File: src/rtl/uart_monitor_pkg.sv
// UART capture monitor: shared types and helpers.
// Used by the deframer, its FIFO and chip-level benches.
package uart_monitor_pkg;

  typedef enum logic [1:0] {
    PAR_NONE = 2'd0,
    PAR_EVEN = 2'd1,
    PAR_ODD  = 2'd2
  } parity_e;

  typedef enum logic [2:0] {
    RX_IDLE,
    RX_START,
    RX_DATA,
    RX_PARITY,
    RX_STOP
  } rx_state_e;

  // Total line bits per character, start bit included.
  function automatic int frame_bits(
    input int data_bits,
    input int parity,
    input int stop_bits
  );
    return 1 + data_bits + ((parity != 0) ? 1 : 0) + stop_bits;
  endfunction

endpackage

File: src/rtl/sync_fifo.sv
// Circular FIFO with wrap-bit pointers; head word is
// read straight from storage and masked to zero when empty.
module sync_fifo
  import uart_monitor_pkg::*;
#(
  parameter int WIDTH = 10,
  parameter int DEPTH = 16
) (
  input  logic                     clk,
  input  logic                     rst,
  input  logic                     push,
  input  logic [WIDTH-1:0]         wdata,
  input  logic                     pop,
  output logic                     full,
  output logic                     empty,
  output logic [WIDTH-1:0]         rdata,
  output logic [$clog2(DEPTH):0]   occupancy
);

  localparam int AW = $clog2(DEPTH);

  logic [AW:0]      wr_ptr;
  logic [AW:0]      rd_ptr;
  logic [WIDTH-1:0] mem [DEPTH];
  logic             do_push;
  logic             do_pop;

  assign empty = (wr_ptr == rd_ptr);
  assign full  = (wr_ptr[AW] != rd_ptr[AW]) &&
                 (wr_ptr[AW-1:0] == rd_ptr[AW-1:0]);
  assign occupancy = wr_ptr - rd_ptr;

  // A pop frees the slot first, so push into a full FIFO
  // is accepted when it coincides with a pop.
  assign do_pop  = pop && !empty;
  assign do_push = push && (!full || do_pop);

  assign rdata = empty ? '0 : mem[rd_ptr[AW-1:0]];

  // Pointer update.
  always_ff @(posedge clk) begin
    if (rst) begin
      wr_ptr <= '0;
      rd_ptr <= '0;
    end else begin
      if (do_push) wr_ptr <= wr_ptr + 1'b1;
      if (do_pop)  rd_ptr <= rd_ptr + 1'b1;
    end
  end

  // Storage write.
  always_ff @(posedge clk) begin
    if (do_push) mem[wr_ptr[AW-1:0]] <= wdata;
  end

endmodule

File: src/rtl/uart_capture_monitor.sv
// UART receive monitor: synchronises a serial line,
// deframes characters and queues them with error flags.
module uart_capture_monitor
  import uart_monitor_pkg::*;
#(
  parameter int CLK_DIV   = 868,
  parameter int DATA_BITS = 8,
  parameter int PARITY    = 0,
  parameter int STOP_BITS = 1,
  parameter int DEPTH     = 16
) (
  input  logic                     io_clock,
  input  logic                     io_reset,
  input  logic                     io_rxd,
  input  logic                     io_clearFlags,
  output logic                     io_data_valid,
  input  logic                     io_data_ready,
  output logic [DATA_BITS+1:0]     io_data_payload,
  output logic                     io_overflow,
  output logic [$clog2(DEPTH):0]   io_occupancy
);

  if (CLK_DIV < 4 || CLK_DIV > 65535) begin : g_bad_div
    $fatal(1, "CLK_DIV out of range");
  end
  if (DATA_BITS < 5 || DATA_BITS > 9) begin : g_bad_bits
    $fatal(1, "DATA_BITS out of range");
  end
  if (PARITY < 0 || PARITY > 2) begin : g_bad_par
    $fatal(1, "PARITY must be 0, 1 or 2");
  end
  if (STOP_BITS < 1 || STOP_BITS > 2) begin : g_bad_stop
    $fatal(1, "STOP_BITS must be 1 or 2");
  end
  if (DEPTH < 2 || (DEPTH & (DEPTH - 1)) != 0) begin : g_bad_depth
    $fatal(1, "DEPTH must be a power of two >= 2");
  end

  localparam int CW = $clog2(CLK_DIV);
  localparam logic [CW-1:0] HALF = CW'(CLK_DIV / 2 - 1);
  localparam logic [CW-1:0] FULL = CW'(CLK_DIV - 1);
  localparam logic [3:0] LAST_DATA = 4'(DATA_BITS - 1);
  localparam logic [3:0] LAST_STOP = 4'(STOP_BITS - 1);
  localparam logic ODD = (PARITY == int'(PAR_ODD));

  logic                 s1;
  logic                 rxs;
  rx_state_e            state;
  logic [CW-1:0]        cnt;
  logic [3:0]           bit_cnt;
  logic [DATA_BITS-1:0] shreg;
  logic                 par_err;
  logic                 frm_err;
  logic                 push_q;
  logic                 tick;
  logic                 full;
  logic                 empty;
  logic                 pop;
  logic                 ov_evt;

  assign tick   = (cnt == '0);
  assign pop    = io_data_valid && io_data_ready;
  assign ov_evt = push_q && full && !pop;
  assign io_data_valid = !empty;

  // Two-flop synchroniser for the asynchronous line.
  always_ff @(posedge io_clock) begin
    if (io_reset) begin
      s1  <= 1'b1;
      rxs <= 1'b1;
    end else begin
      s1  <= io_rxd;
      rxs <= s1;
    end
  end

  // Deframer: mid-bit sampling, push one cycle after last stop.
  always_ff @(posedge io_clock) begin
    if (io_reset) begin
      state   <= RX_IDLE;
      cnt     <= '0;
      bit_cnt <= '0;
      shreg   <= '0;
      par_err <= 1'b0;
      frm_err <= 1'b0;
      push_q  <= 1'b0;
    end else begin
      push_q <= 1'b0;
      if (state != RX_IDLE && !tick) cnt <= cnt - 1'b1;
      unique case (state)
        RX_IDLE: begin
          if (!rxs) begin
            state   <= RX_START;
            bit_cnt <= '0;
            cnt     <= HALF;
            par_err <= 1'b0;
            frm_err <= 1'b0;
          end
        end
        RX_START: begin
          if (tick) begin
            cnt   <= FULL;
            state <= rxs ? RX_IDLE : RX_DATA;
          end
        end
        RX_DATA: begin
          if (tick) begin
            cnt   <= FULL;
            shreg <= {rxs, shreg[DATA_BITS-1:1]};
            if (bit_cnt == LAST_DATA) begin
              bit_cnt <= '0;
              state   <= (PARITY != 0) ? RX_PARITY : RX_STOP;
            end else begin
              bit_cnt <= bit_cnt + 1'b1;
            end
          end
        end
        RX_PARITY: begin
          if (tick) begin
            cnt     <= FULL;
            par_err <= ((^shreg) ^ rxs) != ODD;
            state   <= RX_STOP;
          end
        end
        RX_STOP: begin
          if (tick) begin
            cnt <= FULL;
            if (!rxs) frm_err <= 1'b1;
            if (bit_cnt == LAST_STOP) begin
              state  <= RX_IDLE;
              push_q <= 1'b1;
            end else begin
              bit_cnt <= bit_cnt + 1'b1;
            end
          end
        end
        default: state <= RX_IDLE;
      endcase
    end
  end

  // Sticky overflow; a new drop wins over a clear.
  always_ff @(posedge io_clock) begin
    if (io_reset)           io_overflow <= 1'b0;
    else if (ov_evt)        io_overflow <= 1'b1;
    else if (io_clearFlags) io_overflow <= 1'b0;
  end

  sync_fifo #(
    .WIDTH (DATA_BITS + 2),
    .DEPTH (DEPTH)
  ) u_fifo (
    .clk       (io_clock),
    .rst       (io_reset),
    .push      (push_q),
    .wdata     ({par_err, frm_err, shreg}),
    .pop       (pop),
    .full      (full),
    .empty     (empty),
    .rdata     (io_data_payload),
    .occupancy (io_occupancy)
  );

endmodule

File: config.mk
export PLATFORM = asap7
export DESIGN_NAME = uart_capture_monitor
export DESIGN_NICKNAME = d
export VERILOG_FILES = /design/src/rtl/uart_monitor_pkg.sv /design/src/rtl/sync_fifo.sv /design/src/rtl/uart_capture_monitor.sv
export SDC_FILE = /design/constraint.sdc
export NUM_CORES = 1
export LEC_CHECK = 0
export BUFFER_PORTS_ARGS = -buffer_cell BUFx4_ASAP7_75t_R
export CORE_MARGIN = 1.5
export CORE_UTILIZATION = 54
export CORNER = WC
export DETAILED_ROUTE_END_ITERATION = 6
export PLACE_DENSITY = 0.83
export SYNTH_ARGS = -nofsm -noshare
export SYNTH_HDL_FRONTEND = slang
export SYNTH_SLANG_ARGS = --single-unit
File: constraint.sdc
# times in ps, capacitances in fF
create_clock -name io_clock -period 805 [get_ports io_clock]
set_input_delay 0 -clock io_clock [delete_from_list [all_inputs] [get_ports io_clock]]
set_output_delay 0 -clock io_clock [all_outputs]
set_load 2 [all_outputs]
==> results.cfg, run 1 <==
[layout]
final_nets = 1179
diodes = 0
post-route-cell-area_sq_um = 159
synthToLayoutAreaGrowth_pct = 3.59
drive_gt1_share_pct = 33.4

[clock_tree]
clock_latency_ps = 138
cts_resized = 0
path_clk_slew_ps = 23
cts_setup_buffers = 0
hold_buffers = 17
cts_tree = built
cts_made_buffers = 25
cts_buffer_depth = 3
cts_root_buf = BUFx4
cts.htree.levels = 1
clock_sinks = 205

[global_routing]
grt_pass1_wl_um = 4670
grt_overflow = 0
grt_pass1_vias = 9093
grt_max_degree = 75
grtUsageTotal_pct = 9.08

[timing]
tns_ps = 0
finalClockSkew_ps = 7.99
finalCritPeriodShare_pct = 86.8
fin_crit_ps = 699
slew_headroom_pct = 18.0
slew_viol_final = 0
max_freq_ghz = 1.43
setup_viol = 0
final_hold_viol_count = 0
rsz0062_at_grt = false
setup_slack_ps = 106
worst_pin_slew_ps = 262

[place]
dp_hpwl_um = 1970
place.gp.congestion = 0.577
place_area_sq_um = 151
place_ws_ps = 213
io_buffers = 21

[detailed_routing]
drtIter0Drc = 365
drc = 0
wl_um = 2950
wire_per_inst_um = 2.24
ant_nets = 0
via_count = 10300
dr.pass1.iters = 4
vias_per_cell = 7.82

[flow_run]
maxCapViolations = 0

[worst_setup_path]
cp-endpoint = io_data_payload[9]
start_kind = register
critPathMaxFanout = 40
worstReg2RegEnd = u_fifo.mem[7][7]
crit_type = register to output port
worstPathArrival_ps = 699
endpoint_kind = output port
reg2reg_depth = 5
critical_path_required_ps = 805
worst-r2r-setup-slack_ps = 192
r2r_start = u_fifo.wr_ptr[0]

[floorplan]
floorplan.initialDensity_pct = 54.5
die_h_um = 19.9
boundaryPins = 22
die_area_sq_um = 395
core_area_sq_um = 282
die_w_um = 19.9
row_count = 62

[synth]
ys_seq_elements = 205
synth_cells = 1199
synth_top_cells_by_area = DFFHQNx1 (39%), AOI21x1 (9.9%), OA211x2 (7.8%)
synth-main-ff-cell = DFFHQNx1
seq_area_frac_synth_pct = 38.9
synth_warnings = 1
syn-num-nets = 1207
syn_area_sq_um = 154
yosysTopAreaCell = DFFHQNx1
synth_top_area_share_pct = 38.9
avgSynthCellArea_sq_um = 0.128
yosysUniqueCellTypes = 29
async_flop_share_pct = 0

[power]
vdd_drop_max_v = 0.00137
p_int_uw = 368
leakagePower_uw = 2.30
power_density_nw_per_um2 = 2930
p_total_uw = 467
p_clk_share_pct = 43.2
p_comb_share_pct = 4.8
swShare_pct = 20.6
power_switching_uw = 96.4
pwr-share-seq_pct = 52.1

[min_path]
hold_class = input port to register

[run_status]
status = completed
placed cells by master (no fill, tap or decap), types with 2 or more instances in the layout:
cell type | netlist | final
BUFx3 | 22 | 2
NAND2x1 | 121 | 121
NAND3x1 | 3 | 3
AND4x1 | 14 | 14
DFFHQNx1 | 205 | 203
NOR2x1 | 30 | 30
XOR2x2 | 8 | 8
NOR3x1 | 4 | 4
NAND2x2 | 5 | 5
FAx1 | 3 | 3
AOI21x1 | 130 | 130
DFFHQNx3 | 0 | 2
AND5x1 | 5 | 5
BUFx4f | 0 | 9
OA211x2 | 103 | 103
OR5x1 | 2 | 2
OR2x2 | 3 | 3
OR4x1 | 5 | 5
BUFx4 | 0 | 24
INVx1 | 113 | 113
AND3x1 | 74 | 74
BUFx10 | 0 | 2
BUFx2 | 71 | 38
AND2x2 | 85 | 85
OA21x2 | 68 | 68
XNOR2x2 | 22 | 22
OR3x1 | 30 | 30
AO21x1 | 47 | 47
OAI21x1 | 7 | 7
BUFx8 | 0 | 22
per-stage QoR:
stage | cells | utilization, % | hold WS (ps)
3_5_place_dp | 1250 | 53.7 | 53.7
6_report | 1313 | 56.5 | 5.85
4_1_cts | 1312 | 56.5 | 1.06
2_1_floorplan | 1199 | - | 16.4
3_3_place_gp | 1250 | 53.7 | 52.6
5_1_grt | 1313 | 56.5 | 5.80
metal layers:
metal	share of wire [%]	global-route usage, %	wire length, um
M7	0	0	0
M2	38	22.7	1110
M3	48	17.9	1410
M6	0	0	0
M5	2.0	1.43	58
M4	13	2.17	372
layout make-up:
| class | count | area (sq um) |
|---|---|---|
| inverter | 113 | 4.94 |
| tap | 124 | 3.62 |
| sequential | 205 | 59.8 |
| clock buffer | 45 | 6.63 |
| timing repair buffer | 54 | 4.65 |
| fill | 1392 | 123 |
| multi-input combinational | 772 | 79.7 |
flip-flops by register name, summed over array words and instances (netlist names), named ones only:
name / cells
shreg: 8
s1: 1
state: 3
rxs: 1
bit_cnt: 4
frm_err: 1
par_err: 1
u_fifo.mem: 160
io_overflow: 1
push_q: 1
u_fifo.rd_ptr: 5
u_fifo.wr_ptr: 5
cnt: 10
kinds of logic after synthesis:
family	Yosys count	synth area share, %
AND/OR/NAND/NOR	381	22.5
AO/OA/AOI/OAI	358	25.8
buffers and inverters	222	9.35
flip-flops	205	38.9
XOR/XNOR	30	3.13
adder cells (fa/ha/maj)	3	0.398
cell usage after synthesis, types with 3 or more instances:
library cell	number
AND5x1	5
XOR2x2	8
OR3x1	30
XNOR2x2	22
DFFHQNx1	205
AOI21x1	130
AND2x2	85
OA211x2	103
FAx1	3
NAND2x1	121
NOR3x1	4
BUFx6f	16
OA21x2	68
NAND3x1	3
BUFx2	71
AO21x1	47
AND3x1	74
NAND2x2	5
OR2x2	3
NOR2x1	30
OAI21x1	7
BUFx3	22
INVx1	113
AND4x1	14
OR4x1	5
power by group through the flow:
stage / logic, uW / clock network, uW / registers, uW
2_1_floorplan: 19.3 / 0 / 251
3_3_place_gp: 20.9 / 0 / 251
3_5_place_dp: 21.1 / 0 / 251
4_1_cts: 22.1 / 203 / 243
5_1_grt: 23.3 / 212 / 243
6_report: 22.2 / 202 / 243
how the worst min path moves through the flow:
stage,start,endpoint,cells past startpoint
after floorplan,io_rxd,s1,1
after global placement,io_clearFlags,io_overflow,3
after detailed placement,io_rxd,s1,2
after CTS,io_rxd,s1,6
after global routing,io_reset,cnt[5],5
final,io_reset,cnt[5],5
worst max-delay path, stage by stage (launching register included):
cell and delay [ps]:
DFFHQNx3 149, BUFx3 113, NAND2x1 32, OA211x2 67, OR3x1 48, OA211x2 55, OA21x2 39, BUFx4 42
Note: power is estimated with default switching activity, not from simulation.
==> inputs of run 2 (changes only) <==
PLACE_DENSITY = 0.84   (was 0.83)
SKIP_CTS_REPAIR_TIMING = 1   (was default)
SYNTH_HIERARCHICAL = 1   (was default)
SYNTH_MINIMUM_KEEP_SIZE = 0   (was default)
==> results.cfg, run 2 <==
[power]
p_total_uw = 460
power_density_nw_per_um2 = 2950
leakagePower_uw = 2.36
vdd_drop_max_v = 0.00162

[timing]
tns_ps = 0
finalClockSkew_ps = 9.78
rsz0062_at_grt = false
setup_viol = 0
slew_viol_final = 0
fin_crit_ps = 711
slew_headroom_pct = 9.11
max_freq_ghz = 1.41
final_hold_viol_count = 0
worst_pin_slew_ps = 291
finalCritPeriodShare_pct = 88.3

[clock_tree]
cts.htree.levels = 1
cts_made_buffers = 26
cts_tree = built
clock_sinks = 205
cts_buffer_depth = 3
cts_root_buf = BUFx4
path_clk_slew_ps = 22
clock_latency_ps = 141

[detailed_routing]
wl_um = 2770
vias_per_cell = 7.59
drc = 0
via_count = 9949
wl_m4_um = 243
wl_m2_um = 1070
wire_per_inst_um = 2.11
drtIter0Drc = 253
dr.pass1.iters = 6
ant_nets = 0
route.m3.wl_um = 1400

[layout]
largest_reg_flops = 160
final_common_cell = NAND2x1
final_cell_mix = NAND2x1 (229), DFFHQNx1 (204), OA21x2 (153)
final_nets = 1177
diodes = 0
fillers = 1314
synthToLayoutAreaGrowth_pct = 5.27
drive_gt1_share_pct = 35.1
seq_area_sq_um = 59.8
multi_input_area_sq_um = 75.4

[min_path]
hold_class = input port to register

[synth]
ys_seq_elements = 205
synth-main-ff-cell = DFFHQNx1
syn_area_sq_um = 148
avgSynthCellArea_sq_um = 0.126
synth_common_cells = NAND2x1 (229), DFFHQNx1 (205), OA21x2 (153)
seq_area_frac_synth_pct = 40.4
synth_cells = 1177
synth_top_cells_by_area = DFFHQNx1 (40%), NAND2x1 (14%), OA21x2 (11%)
syn-num-nets = 1184
yosysUniqueCellTypes = 37
synth.most_common_cell = NAND2x1
synth_warnings = 33
synth_top_area_share_pct = 40.4
async_flop_share_pct = 0
yosysTopAreaCell = DFFHQNx1

[global_routing]
grt_pass1_vias = 8806
grt_max_degree = 50
grt_pass1_wl_um = 4370
grt_overflow = 0
grtUsageTotal_pct = 8.48

[floorplan]
core_area_sq_um = 268
floorplan.initialDensity_pct = 55.3
boundaryPins = 22
die_h_um = 19.6
row_count = 60
die_w_um = 19.6
die_area_sq_um = 382

[worst_setup_path]
cp_slowest_cell = AO21x1
crit_type = register to register
worst-path-buf-inv = 4
start_kind = register
cpLargestDelayFamily = compound AO/OA/AOI/OAI gates
cp_cell_sequence = XNOR2x2 > AND4x1 > NAND2x1 > INVx2 > INVx1 > AND2x2 > INVx1 > BUFx2 > AO21x1 > OA21x2
worstPathArrival_ps = 825
critPathMaxStageDelay_ps = 141
cpMostUsedCell = INVx1
endpoint_kind = register
critPathMaxFanout = 20
critical_path_required_ps = 919

[flow_run]
maxCapViolations = 0

[place]
dp_hpwl_um = 1790
place.gp.congestion = 0.557
io_buffers = 21

[run_status]
status = completed
run 2: per-layer routing:
layer,GRT usage [%],vias to the layer above,share of wire (%)
M1,-,3919,-
M2,20.4,5427,39
M3,17.8,542,51
M4,1.28,61,8.8
M5,1.44,0,1.8
M6,0,0,0
M7,0,-,0
run 2: metrics by stage:
step | util, % | setup WS, ps | area, sq um | hold slack [ps] | instances
2_1_floorplan | - | 217 | 148 | -5.16 | 1177
3_3_place_gp | 55.3 | 123 | 148 | 52.7 | 1245
3_5_place_dp | 55.3 | 109 | 148 | 53.4 | 1245
4_1_cts | 57.8 | 103 | 155 | -99.1 | 1293
5_1_grt | 58.2 | 72.4 | 156 | 12.9 | 1310
6_report | 58.2 | 94.4 | 156 | 17.5 | 1310
run 2: cells by family after synthesis:
| family | synth area share, % |
|---|---|
| compound gates | 22.2 |
| simple gates | 25.3 |
| buf+inv | 8.69 |
| flops | 40.4 |
| fa+ha+maj | 0.453 |
| xor+xnor | 2.94 |
run 2: cell type report:
cell class | instances | area share [%]
multi-input cells | 756 | 48.4
clock buffers | 46 | 4.14
clock inverters | 2 | 0.0936
inverters | 120 | 3.38
flip-flops and latches | 205 | 38.4
repair buffers | 61 | 3.38
well taps | 120 | 2.25
run 2: power breakdown:
part           switching, uW  internal, uW
sequential              1.45           240
combinational           9.32          7.81
clock                   83.8           115
run 2: worst register-to-register path, stage by stage (launching register included):
cell and delay (ps):
DFFHQNx1 134, XNOR2x2 67, AND4x1 52, NAND2x1 22, INVx2 19, INVx1 17
AND2x2 34, INVx1 50, BUFx2 68, AO21x1 141, OA21x2 79
run 2: path summary, 6_finish.rpt:
check | startpoint | endpoint | slack, ps | cells after the start
worst min-delay path | io_data_ready | register | 17 | 6
worst max register to register | u_fifo/wr_ptr[2] | u_fifo/mem[10][2] | 94 | 10
worst max-delay path | u_fifo/wr_ptr[2] | u_fifo/mem[10][2] | 94 | 10
worst min register to register | s1 | rxs | 68 | 1
==> inputs of run 3 (changes only) <==
CORE_ASPECT_RATIO = 0.8   (was default)
==> results.cfg, run 3 (same netlist as run 2, synthesis figures left out) <==
[run_status]
status = completed

[power]
vdd_drop_max_v = 0.00110
swShare_pct = 21.0
leakagePower_uw = 2.37
pwr-share-seq_pct = 51.7
p_comb_share_pct = 4.0
power_switching_uw = 98.0
p_int_uw = 367
power_density_nw_per_um2 = 3000
p_clk_share_pct = 44.3

[timing]
slew_headroom_pct = 17.4
setup_viol = 0
finalCritPeriodShare_pct = 88.0
rsz0062_at_grt = false
max_freq_ghz = 1.41
worst_pin_slew_ps = 264
slew_viol_final = 0
finalClockSkew_ps = 10.6
fin_crit_ps = 708
hold-worst-slack_ps = 20.5
final_hold_viol_count = 0
tns_ps = 0

[flow_run]
maxCapViolations = 0

[worst_setup_path]
endpoint_kind = register
critical_path_cell_count = 11
critPathMaxFanout = 18
cpLargestDelayFamily = buffers and inverters
critPathMaxStageDelay_ps = 138
cp_cell_sequence = XNOR2x1 > AND4x1 > NAND2x1 > INVx2 > INVx1 > AND2x2 > INVx1 > AOI211x1 > BUFx2 > NAND2x1 > AO21x1
crit_type = register to register
reg2reg_depth = 11
critical_path_required_ps = 919
worstPathArrival_ps = 823
cp_slowest_cell = DFFHQNx1
worst-path-buf-inv = 4
start_kind = register

[clock_tree]
cts_made_buffers = 25
cts_buffer_depth = 3
cts_root_buf = BUFx4
clock_latency_ps = 141
clock_sinks = 205
cts_tree = built
path_clk_slew_ps = 23
cts.htree.levels = 1

[layout]
largest_reg_flops = 160
final_nets = 1180
diodes = 0
final_common_cell = NAND2x1
final_cell_mix = NAND2x1 (229), DFFHQNx1 (204), OA21x2 (153)
synthToLayoutAreaGrowth_pct = 5.33
drive_gt1_share_pct = 35.2

[min_path]
hold_class = input port to register
min_path_cells = 6

[floorplan]
boundaryPins = 22
die_h_um = 17.8
die_area_sq_um = 383
core_area_sq_um = 269
die_w_um = 21.5
floorplan.initialDensity_pct = 55.0
row_count = 54

[detailed_routing]
ant_nets = 0
drtIter0Drc = 263
dr.pass1.iters = 4
via_count = 9827
wl_um = 2710
drc = 0
vias_per_cell = 7.56
wire_per_inst_um = 2.08

[global_routing]
grt_max_degree = 43
grt_pass1_wl_um = 4320
grt_pass1_vias = 8831
grtUsageTotal_pct = 8.34
grt_overflow = 0

[place]
io_buffers = 21
place.gp.congestion = 0.572
dp_hpwl_um = 1800
run 3: path summary, 6_finish.rpt:
| kind | from | endpoint | slack (ps) |
|---|---|---|---|
| hold / removal | io_data_ready | u_fifo/rd_ptr[0] | 20 |
| setup / recovery | u_fifo/wr_ptr[1] | u_fifo/mem[7][2] | 97 |
| setup reg to reg | u_fifo/wr_ptr[1] | u_fifo/mem[7][2] | 97 |
| hold reg to reg | s1 | rxs | 68 |
run 3: cell type report:
class	instances	area, sq um
Clock buffer	43	6.58
Clock inverter	3	0.248
Fill cell	1319	113
Inverter	120	5.26
Multi-Input combinational cell	756	75.4
Sequential cell	205	59.8
Tap cell	108	3.15
Timing Repair Buffer	65	5.48
run 3: power groups by stage:
stage	Clock, uW	Combinational [uW]	Sequential [uW]
after floorplan	0	18.1	250
after global placement	0	17.6	250
after detailed placement	0	17.8	250
after CTS	208	17.8	242
after global routing	216	19.6	242
final	207	18.9	242
run 3: worst min-delay path, delay by kind of cell:
kind | cells | cell delay, ps
buf+inv | 3 | 87
simple gates | 2 | 58
compound gates | 1 | 35
run 3: layer usage:
| layer | wire, um | up-vias | GRT usage [%] |
|---|---|---|---|
| M6 | 0 | 0 | 0 |
| M1 | - | 3925 | - |
| M2 | 1170 | 5288 | 22.2 |
| M7 | 0 | - | 0 |
| M4 | 270 | 53 | 1.87 |
| M5 | 46 | 0 | 1.20 |
| M3 | 1230 | 561 | 15.5 |
run 3: metrics by stage:
step	utilization [%]	power (uW)	worst slack (ps)	cell area, sq um	std cells
detailed placement	54.9	268	102	148	1237
global placement	54.9	268	117	148	1237
global route	57.9	477	57.9	156	1300
finish	57.9	468	96.7	156	1300
CTS	57.4	468	93.8	155	1283
floorplan	-	268	217	148	1177
